[src/rtl/counter_sched.sv]
// rtl/counter_sched.sv - round-robin scheduler sharing one fsm_counter between NREQ requesters
module counter_sched #(
  parameter int NREQ = 2,
  parameter int CW   = 3,
  parameter int TMO  = 16
) (
  input  logic                 clk,
  input  logic                 rst,
  input  logic [NREQ-1:0]      req,
  input  logic [NREQ*CW-1:0]   len,
  output logic [NREQ-1:0]      gnt,
  output logic [NREQ-1:0]      done,
  output logic                 err,
  output logic [CW-1:0]        result,
  output logic                 busy,
  output logic                 cnt_start,
  output logic                 cnt_stop,
  input  logic [CW-1:0]        cnt_value
);

  localparam int GW = (NREQ > 1) ? $clog2(NREQ) : 1;
  localparam int RW = (TMO > 1) ? $clog2(TMO) : 1;

  localparam logic [2:0] IDLE  = 3'd0;
  localparam logic [2:0] START = 3'd1;
  localparam logic [2:0] RUN   = 3'd2;
  localparam logic [2:0] STOP  = 3'd3;
  localparam logic [2:0] DONE  = 3'd4;

  logic [2:0]      state;
  logic [GW-1:0]   g;
  logic [GW-1:0]   ptr;
  logic [CW-1:0]   tgt;
  logic [RW-1:0]   rc;
  logic            err_r;
  logic [NREQ-1:0] g_oh;

  logic [GW-1:0]   pick;
  logic [GW-1:0]   hi;
  logic [GW-1:0]   lo;
  logic            hi_any;
  logic [CW-1:0]   len_pick;

  // Descending scan leaves the lowest set index overall (lo) and the lowest at/after ptr (hi).
  always_comb begin
    hi     = '0;
    lo     = '0;
    hi_any = 1'b0;
    for (int i = NREQ - 1; i >= 0; i--) begin
      if (req[i]) begin
        lo = GW'(i);
        if (i >= int'(ptr)) begin
          hi     = GW'(i);
          hi_any = 1'b1;
        end
      end
    end
    pick = hi_any ? hi : lo;
  end

  always_comb begin
    len_pick = '0;
    for (int i = 0; i < NREQ; i++) begin
      if (pick == GW'(i)) len_pick = len[i*CW +: CW];
    end
  end

  assign g_oh      = {{(NREQ-1){1'b0}}, 1'b1} << g;
  assign busy      = (state != IDLE);
  assign gnt       = busy ? g_oh : '0;
  assign done      = (state == DONE) ? g_oh : '0;
  assign err       = (state == DONE) & err_r;
  assign cnt_start = (state == START);
  assign cnt_stop  = (state == STOP);

  always_ff @(posedge clk or posedge rst) begin
    if (rst) begin
      state  <= IDLE;
      g      <= '0;
      ptr    <= '0;
      tgt    <= '0;
      rc     <= '0;
      result <= '0;
      err_r  <= 1'b0;
    end else begin
      case (state)
        IDLE: begin
          if (|req) begin
            g     <= pick;
            tgt   <= len_pick;
            rc    <= '0;
            state <= START;
          end
        end
        START: state <= RUN;
        RUN: begin
          rc <= rc + 1'b1;
          // Match beats abort beats timeout when several hold in the same cycle.
          if (cnt_value == tgt) begin
            result <= cnt_value;
            err_r  <= 1'b0;
            state  <= STOP;
          end else if (!(|(req & g_oh))) begin
            result <= cnt_value;
            err_r  <= 1'b1;
            state  <= STOP;
          end else if (rc == RW'(TMO - 1)) begin
            result <= cnt_value;
            err_r  <= 1'b1;
            state  <= STOP;
          end
        end
        STOP: state <= DONE;
        DONE: begin
          ptr   <= (g == GW'(NREQ - 1)) ? '0 : g + 1'b1;
          state <= IDLE;
        end
        default: state <= IDLE;
      endcase
    end
  end

endmodule
[config.mk]
export PLATFORM = ihp-sg13g2
export DESIGN_NAME = counter_sched
export DESIGN_NICKNAME = d
export VERILOG_FILES = /design/src/rtl/counter_sched.sv
export SDC_FILE = /design/constraint.sdc
export NUM_CORES = 1
export LEC_CHECK = 0
export ABC_AREA = 1
export BUFFER_PORTS_ARGS = -buffer_cell sg13g2_buf_4
export CORE_AREA = 18 18 81 84
export DETAILED_ROUTE_END_ITERATION = 6
export DIE_AREA = 0 0 99 102
export SETUP_SLACK_MARGIN = 0.05
export SLEW_MARGIN = 20
export SYNTH_ARGS = -nofsm -noshare
export SYNTH_HDL_FRONTEND = slang
export SYNTH_SLANG_ARGS = --single-unit
[constraint.sdc]
create_clock -name clk -period 1 [get_ports clk]
set_clock_uncertainty 0.15 [all_clocks]
set_input_delay 0.2 -clock clk [delete_from_list [all_inputs] [get_ports clk]]
set_output_delay 0.2 -clock clk [all_outputs]
set_load 0.01 [all_outputs]
==> results of run 1 <==
[path summary, 6_finish.rpt]
path                       slack [ns]  cells past startpoint                    end                 start
max                             -0.14                      4                done[1]  state[0]$_DFFE_PP0P_
min in group asynchronous        0.23                      3          g$_DFFE_PP0P_                   rst
max reg2reg                     -0.08                      8   state[2]$_DFFE_PP0P_  state[2]$_DFFE_PP0P_
min reg2reg                      0.15                      2      err_r$_DFFE_PP0P_     err_r$_DFFE_PP0P_
min                              0.05                      3  result[0]$_DFFE_PP0P_          cnt_value[0]
max in group asynchronous        0.35                      3      rc[1]$_DFFE_PP0P_                   rst
[routing by layer]
layer	up-vias	routed length, um
Metal1	460	-
Metal2	379	1940
Metal3	27	1330
Metal4	0	152
Metal5	-	0
[cells by family after synthesis]
kind of cell | count (synthesis)
xor+xnor | 3
flops | 16
simple gates | 46
compound gates | 19
buf+inv | 12
[power by group through the flow]
stage	clock (mW)	combinational [mW]	sequential [mW]
6_report	0.282	1.57	1.41
5_1_grt	0.320	1.71	1.44
4_1_cts	0.287	1.20	1.39
3_5_place_dp	0	1.01	1.40
3_3_place_gp	0	0.988	1.40
2_1_floorplan	0	0.535	1.40
[area by class of cell]
type | count | share of cell area [%]
Sequential cell | 16 | 33.5
Multi-Input combinational cell | 68 | 28.8
Clock buffer | 8 | 2.82
Inverter | 12 | 3.96
Timing Repair Buffer | 61 | 30.9
[synthesized netlist by cell type]
cell type	n	share of area, %
dfrbpq_1	16	53
o21ai_1	12	7.4
inv_2	1	0.49
xnor2_1	3	2.9
inv_1	8	2.9
nor2b_1	2	1.2
nand3b_1	1	0.86
nor2_2	1	0.74
a21oi_2	1	0.98
nand2_1	15	7.4
nand2b_1	2	1.2
a21oi_1	6	3.7
inv_4	3	2.2
nand2_2	3	2.2
nor2_1	13	6.4
nor3_2	2	2.2
nand3_1	7	4.3
[critical path: cells and delay by family, from the launching register on]
family	cells	cell delay, ns
flops	1	0.21
buf+inv	2	0.22
simple gates	2	0.19
[stage by stage]
stage | cell area [um2] | hold WS, ns | TNS [ns]
6_report | 2380 | 0.0487 | -1.48
5_1_grt | 2380 | 0.0347 | -2.75
4_1_cts | 2170 | 0.0310 | -1.21
3_5_place_dp | 1940 | 0.129 | -0.0371
3_3_place_gp | 1940 | 0.127 | -0.00972
2_1_floorplan | 1480 | 0.114 | 0
[state kept, by name (all words and copies together), names as in the netlist]
signal / count
ptr: 1
rc: 4
tgt: 3
state: 3
g: 1
err_r: 1
result: 3
[timing repair]
action                                  in CTS  in global routing
endpoints found under the setup margin      19                 23
resized for setup                           14                 30
setup buffers                               16                 14
hold buffers                                 0                  0
pin swaps                                    7                 13
==> impl_metrics.json, run 1 <==
{
  "yosys_warnings": 1,
  "use_metal4_pct": 0.235,
  "coreArea_um2": 4010,
  "worst_slack_ns": -0.144,
  "die_h_um": 102,
  "grt_use_metal3_pct": 7.21,
  "cts.sinks": 16,
  "power.density_nw_per_um2": 1370,
  "outcome": "complete, but fails checks",
  "grtUsagemetal2_pct": 13.2,
  "period_share_pct": 114,
  "slowest_delay_ns": 0.21,
  "endpoint_kind": "primary output",
  "ir_worst_vdd_mv": 8.11,
  "crit_fanout": 4,
  "clkTransAtPathRegs_ns": 0.06,
  "critPathRequiredTime_ns": 0.65,
  "first_iter_violations": 69,
  "dp_cells": 133,
  "layout_commonest_cell": "buf_1",
  "slew_headroom_pct": 91.1,
  "layout.cells.non_filler": 165,
  "die_w_um": 99,
  "grt_max_degree": 9,
  "p_leak_nw": 120,
  "fp-row-count": 17,
  "drtAntennaViolNets": 0,
  "drive_above_1_share_pct": 46.7,
  "multi_input_area_um2": 686,
  "clock_latency_ns": 0.18,
  "worst_pin_slew_ns": 0.224,
  "yosysSeqAreaShare_pct": 52.9,
  "hp-class": "input port to register",
  "avgRoutedWirePerCell_um": 20.7,
  "ys_ff_latch": 16,
  "synth_comb_area_leader": "simple AND/OR/NAND/NOR gates",
  "clkPwrFrac_pct": 8.6,
  "synth_compound_area_share_pct": 12.0,
  "final-hold-violation-count": 0,
  "clockBufferDepth": 2,
  "synthXorXnorAreaFrac_pct": 2.94,
  "cp.arrival_ns": 0.79,
  "synth_nets": 109,
  "worst-setup-path-type": "register to primary output",
  "muxShareOfSynthArea_pct": 0,
  "nWellTaps": 0,
  "grt_usage_pct": 5.01,
  "swShare_pct": 30.2,
  "synth_cells": 96,
  "cts-buffers-inserted": 5,
  "antenna_found_initial": 0,
  "route.detailed.drc": 0,
  "grt_busiest_layer": "Metal2",
  "combinationalPowerShare_pct": 48.1,
  "dieArea_um2": 10100,
  "cts_tree": "done",
  "grt_pass1_wl_mm": 5.43,
  "cap_violations": 0,
  "h-tree-depth": 2,
  "period_minus_slack_ns": 1.14,
  "finalWirelength_mm": 3.42,
  "finalNetCount": 177,
  "vias": 866,
  "ios": 24,
  "pwr-share-seq_pct": 43.3,
  "dp_hpwl_mm": 2.32,
  "nFillCells": 224,
  "finalWeightedCongestion": 0.520,
  "p_switching_uw": 986,
  "slowest_stage": "dfrbpq_2",
  "post-place-ws_ns": -0.0205,
  "fin_total_pwr_mw": 3.27,
  "drv_slew": 0,
  "grt_setup_unrepaired": "yes",
  "regArea_um2": 798,
  "cp-start-kind": "register",
  "setup_violations": 21,
  "postSynthAreaPerCell_um2": 15.4,
  "mostFrequentLayoutCells": "buf_1, buf_4, o21ai_1",
  "yosysUniqueCellTypes": 17,
  "drv_fanout": 0,
  "syn_area_um2": 1480,
  "clockRootBuffer": "buf_2",
  "path_cells": "nand3b_1 -> buf_2 -> nor2_2 -> buf_4",
  "overflow": 0,
  "first_pass_iters": 4,
  "n_antenna_cell": 0,
  "grt_pass1_vias": 868,
  "p_int_mw": 2.28,
  "port_buffers": 23,
  "final_core_util_pct": 59.4,
  "violations": "setup timing",
  "areaGrowthSynthToFinish_pct": 60.9,
  "yosys.area_share.simple_pct": 26.5,
  "initial_utilization_pct": 36.9,
  "fmax_mhz": 874,
  "avgViaCountPerCell": 5.25
}
Note: power is estimated with default switching activity, not from simulation.
==> inputs of run 2 (changes only) <==
SETUP_SLACK_MARGIN = 0.4   (was 0.05)
==> run 2 against run 1 <==
The flow still finishes with violations (setup timing). Highest routed layer unchanged. Non-clock buffer count did not move. Largest power group is now sequential cells. Sequential cell count did not move. Core utilization fell by 1.9 points. Critical endpoint unchanged. Largest cell class unchanged.
==> impl_metrics.json, run 2 (synthesis results as in run 1) <==
{
  "ctsHoldBuffers": 0,
  "whs_ns": 0.0376,
  "h-tree-depth": 2,
  "avgRoutedWirePerCell_um": 19.2,
  "areaGrowthSynthToFinish_pct": 55.6,
  "p_int_mw": 2.14,
  "period_minus_slack_ns": 1.16,
  "coreArea_um2": 4010,
  "combinationalPowerShare_pct": 44.7,
  "finalWeightedCongestion": 0.513,
  "overflow": 0,
  "antenna_found_initial": 0,
  "metal3_length_mm": 1.17,
  "dp_hpwl_mm": 2.34,
  "vias": 815,
  "grt_usage_pct": 4.74,
  "route.detailed.drc": 0,
  "regMostFlops": "rc",
  "swShare_pct": 30.1,
  "avgViaCountPerCell": 4.94,
  "grt_pass1_vias": 830,
  "route.metal4.wl_um": 19,
  "worst-setup-path-type": "register to primary output",
  "path_cells": "inv_4 -> nand3b_1 -> buf_2 -> nor2_2 -> buf_8",
  "grt_max_degree": 9,
  "finalNetCount": 177,
  "pwr-share-seq_pct": 46.1,
  "die_w_um": 99,
  "grt_setup_unrepaired": "yes",
  "crit_fanout": 3,
  "clkPwrFrac_pct": 9.1,
  "nFillCells": 215,
  "n_antenna_cell": 0,
  "metal2_length_mm": 1.99,
  "slowest_delay_ns": 0.20,
  "violations": "setup timing",
  "endpoint_kind": "primary output",
  "clockBufferDepth": 2,
  "p_switching_uw": 924,
  "ios": 24,
  "cap_violations": 0,
  "stdcell_area_um2": 2300,
  "clockRootBuffer": "buf_2",
  "slew_headroom_pct": 94.3,
  "finalWirelength_mm": 3.18,
  "drv_fanout": 0,
  "outcome": "complete, but fails checks",
  "first_pass_iters": 4,
  "post-place-ws_ns": -0.0376,
  "critPathRequiredTime_ns": 0.65,
  "cts.sinks": 16,
  "clock_latency_ns": 0.19,
  "hp-class": "input port to register",
  "clkTransAtPathRegs_ns": 0.05,
  "setup_violations": 24,
  "die_h_um": 102,
  "final-hold-violation-count": 0,
  "drtAntennaViolNets": 0,
  "port_buffers": 23,
  "p_leak_nw": 125,
  "fin_total_pwr_mw": 3.07,
  "initial_utilization_pct": 36.9,
  "placed_area_um2": 1940,
  "nWellTaps": 0,
  "cp.arrival_ns": 0.81,
  "slowest_stage": "dfrbpq_2",
  "highest_layer": "Metal4",
  "dieArea_um2": 10100,
  "layout_commonest_cell": "buf_1",
  "fp-row-count": 17,
  "fmax_mhz": 860,
  "cp-start-kind": "register",
  "ir_worst_vdd_mv": 10.3,
  "worst_slack_ns": -0.163,
  "cts_tree": "done",
  "drive_above_1_share_pct": 41.2,
  "mostFrequentLayoutCells": "buf_1, buf_4, o21ai_1",
  "power.density_nw_per_um2": 1330,
  "drv_slew": 0,
  "first_iter_violations": 31,
  "period_share_pct": 116,
  "largest_reg_flops": 4,
  "worst_pin_slew_ns": 0.144,
  "cts-buffers-inserted": 5,
  "grt_pass1_wl_mm": 5.10
}
run 2: worst paths after layout:
kind	from	to	slack (ns)	cells past startpoint
max	state[1]$_DFFE_PP0P_	done[1]	-0.16	5
min	cnt_value[1]	result[1]$_DFFE_PP0P_	0.04	3
max reg2reg	state[1]$_DFFE_PP0P_	ptr$_DFFE_PP0P_	-0.12	9
min reg2reg	ptr$_DFFE_PP0P_	ptr$_DFFE_PP0P_	0.16	2
max in group asynchronous	rst	rc[3]$_DFFE_PP0P_	0.46	3
min in group asynchronous	rst	tgt[2]$_DFFE_PP0P_	0.05	2
run 2: final cells by class:
type,count,area (um2),share of cell area (%)
repair buffers,61,682,29.6
multi-input cells,68,668,29.0
clock buffers,8,67.1,2.91
flip-flops and latches,16,798,34.6
inverters,12,88.9,3.86
run 2: repair_timing:
item | in CTS | in global routing
resized for setup | 13 | 8
setup endpoints to repair | 27 | 27
cloned | 0 | 0
setup buffers | 19 | 9
pin swaps | 5 | 4
run 2: power groups by stage:
stage	registers, mW	clock network [mW]	logic, mW
CTS	1.41	0.288	1.26
global route	1.43	0.315	1.50
global placement	1.42	0	0.980
detailed placement	1.43	0	1.00
finish	1.41	0.280	1.37
floorplan	1.42	0	0.547
run 2: worst max-delay path, delay by kind of cell, from the launching register on:
family        cells  cell delay (ns)
flops             1             0.20
buf+inv           3             0.24
simple gates      2             0.19
run 2: stage by stage:
stage,std cells,util (%),setup TNS (ns)
3_5_place_dp,129,48.4,-0.147
3_3_place_gp,129,48.4,-0.0186
4_1_cts,156,54.9,-1.65
5_1_grt,165,57.5,-3.65
6_report,165,57.5,-1.92
2_1_floorplan,96,-,0
run 2: per-layer routing:
layer / vias to the layer above / GRT usage (%)
Metal2: 348 / 13.2
Metal1: 459 / -
Metal3: 8 / 6.43
Metal5: - / 0
Metal4: 0 / 0
==> inputs of run 3 (changes only) <==
CORE_AREA = not set   (was 18 18 81 84)
CORE_UTILIZATION = 35   (was not set)
DIE_AREA = not set   (was 0 0 99 102)
==> run 3 against run 2 <==
The flow still finishes with violations (setup timing). Cell count decreased by 5.5%. Routed wire length decreased by 3.3%. Global-route usage about the same. Largest power group unchanged. Largest cell class unchanged. Combinational power decreased by 4%.
==> impl_metrics.json, run 3 (synthesis results as in run 1) <==
{
  "period_share_pct": 116,
  "grt_pass1_vias": 821,
  "cts.sinks": 16,
  "slew_headroom_pct": 93.5,
  "drv_fanout": 0,
  "port_buffers": 23,
  "overflow": 0,
  "vias": 808,
  "dieArea_um2": 10000,
  "route.metal4.wl_um": 36,
  "tns_ns": -1.72,
  "clkTransAtPathRegs_ns": 0.06,
  "grtUsagemetal2_pct": 13.0,
  "fp-row-count": 16,
  "finalNetCount": 168,
  "grt_usage_pct": 4.74,
  "cp.arrival_ns": 0.81,
  "dp_hpwl_mm": 2.19,
  "initial_utilization_pct": 38.1,
  "period_minus_slack_ns": 1.16,
  "first_iter_violations": 57,
  "largest_reg_flops": 4,
  "avgRoutedWirePerCell_um": 19.7,
  "ir_worst_vdd_mv": 7.86,
  "critPathRequiredTime_ns": 0.65,
  "crit_fanout": 4,
  "worst_slack_ns": -0.160,
  "metal3_length_mm": 1.18,
  "finalWeightedCongestion": 0.498,
  "first_pass_iters": 4,
  "fmax_mhz": 862,
  "path_cells": "nand3b_1 -> buf_2 -> nor2_2 -> buf_8",
  "p_leak_nw": 122,
  "coreArea_um2": 3890,
  "worst-setup-path-type": "register to primary output",
  "grt_setup_unrepaired": "yes",
  "mostFrequentLayoutCells": "buf_1, buf_4, nand2_1",
  "n_antenna_cell": 0,
  "clock_latency_ns": 0.19,
  "cts_tree": "done",
  "placed_area_um2": 1950,
  "slowest_stage": "dfrbpq_2",
  "areaGrowthSynthToFinish_pct": 51.7,
  "route.detailed.drc": 0,
  "stdcell_area_um2": 2250,
  "antenna_found_initial": 0,
  "worst_pin_slew_ns": 0.162,
  "setup_violations": 21,
  "nWellTaps": 0,
  "die_h_um": 100,
  "grt_use_metal3_pct": 6.74,
  "drv_slew": 0,
  "grt_busiest_layer": "Metal2",
  "cp-start-kind": "register",
  "die_w_um": 100,
  "clockBufferDepth": 2,
  "cap_violations": 0,
  "final-hold-violation-count": 0,
  "outcome": "complete, but fails checks",
  "power.density_nw_per_um2": 1340,
  "regArea_um2": 800,
  "slowest_delay_ns": 0.21,
  "grt_max_degree": 9,
  "cts-buffers-inserted": 5,
  "nFillCells": 212,
  "drive_above_1_share_pct": 45.5,
  "violations": "setup timing",
  "regMostFlops": "rc",
  "drtAntennaViolNets": 0,
  "use_metal4_pct": 0,
  "post-place-ws_ns": -0.0192,
  "avgViaCountPerCell": 5.18,
  "grt_pass1_wl_mm": 4.97,
  "metal2_length_mm": 1.86,
  "layout_commonest_cell": "buf_1",
  "multi_input_area_um2": 659,
  "ctsHoldBuffers": 0,
  "ios": 24,
  "endpoint_kind": "primary output",
  "hp-class": "input port to register",
  "h-tree-depth": 2,
  "finalWirelength_mm": 3.07,
  "fin_total_pwr_mw": 3.02,
  "clockRootBuffer": "buf_2"
}
## run 3: changes by cell type in the layout (fill, tap and decap cells not counted)
| cell | previous run | this run |
|---|---|---|
| buf_1 | 34 | 21 |
| nand2_1 | 10 | 15 |
| nand2_2 | 8 | 3 |
| buf_2 | 11 | 14 |
| a21oi_1 | 3 | 2 |
| a21oi_2 | 4 | 5 |
| buf_4 | 18 | 19 |
| dfrbpq_1 | 8 | 7 |
| dfrbpq_2 | 8 | 9 |
| inv_1 | 7 | 6 |
| inv_2 | 1 | 2 |
| nor2_1 | 9 | 8 |
| nor2_2 | 5 | 6 |
## run 3: critical path, delay by kind of cell (launching register included)
family        cells  cell delay [ns]
buf+inv           2             0.21
flops             1             0.21
simple gates      2             0.20
## run 3: timing repair
action | 4_1_cts | 5_1_grt
setup buffers | 15 | 3
endpoints found under the setup margin | 27 | 27
pin swaps | 3 | 5
resized for setup | 15 | 8
## run 3: worst paths after layout
path                                       from               endpoint  slack [ns]  depth (start not counted)
max                        state[0]$_DFFE_PP0P_                done[1]       -0.16                          4
min                                cnt_value[0]  result[0]$_DFFE_PP0P_        0.04                          3
max reg2reg                state[1]$_DFFE_PP0P_      rc[1]$_DFFE_PP0P_       -0.10                          8
min reg2reg                  tgt[1]$_DFFE_PP0P_     tgt[1]$_DFFE_PP0P_        0.15                          2
max in group asynchronous                   rst        ptr$_DFFE_PP0P_        0.45                          3
min in group asynchronous                   rst  result[0]$_DFFE_PP0P_        0.06                          2
## run 3: area by class of cell
| class | count | share of cell area (%) |
|---|---|---|
| inverters | 12 | 4.04 |
| repair buffers | 52 | 28.0 |
| clock buffers | 8 | 2.99 |
| multi-input cells | 68 | 29.3 |
| flip-flops and latches | 16 | 35.6 |
## run 3: metal layers
layer	up-vias	part of all wire, %
Metal4	0	1.2
Metal5	-	0
Metal3	10	38
Metal1	445	-
Metal2	353	60
## run 3: report_power, final
| part | switching [mW] | internal (mW) |
|---|---|---|
| sequential | 0.130 | 1.29 |
| clock | 0.148 | 0.132 |
| combinational | 0.624 | 0.692 |
| total | 0.902 | 2.12 |
## run 3: stage by stage
stage,cells,hold slack [ns],util (%)
after floorplan,96,0.114,-
after global routing,156,0.0326,57.7
after CTS,153,0.0323,56.5
after detailed placement,130,0.136,50.0
final,156,0.0363,57.7
after global placement,130,0.135,50.0
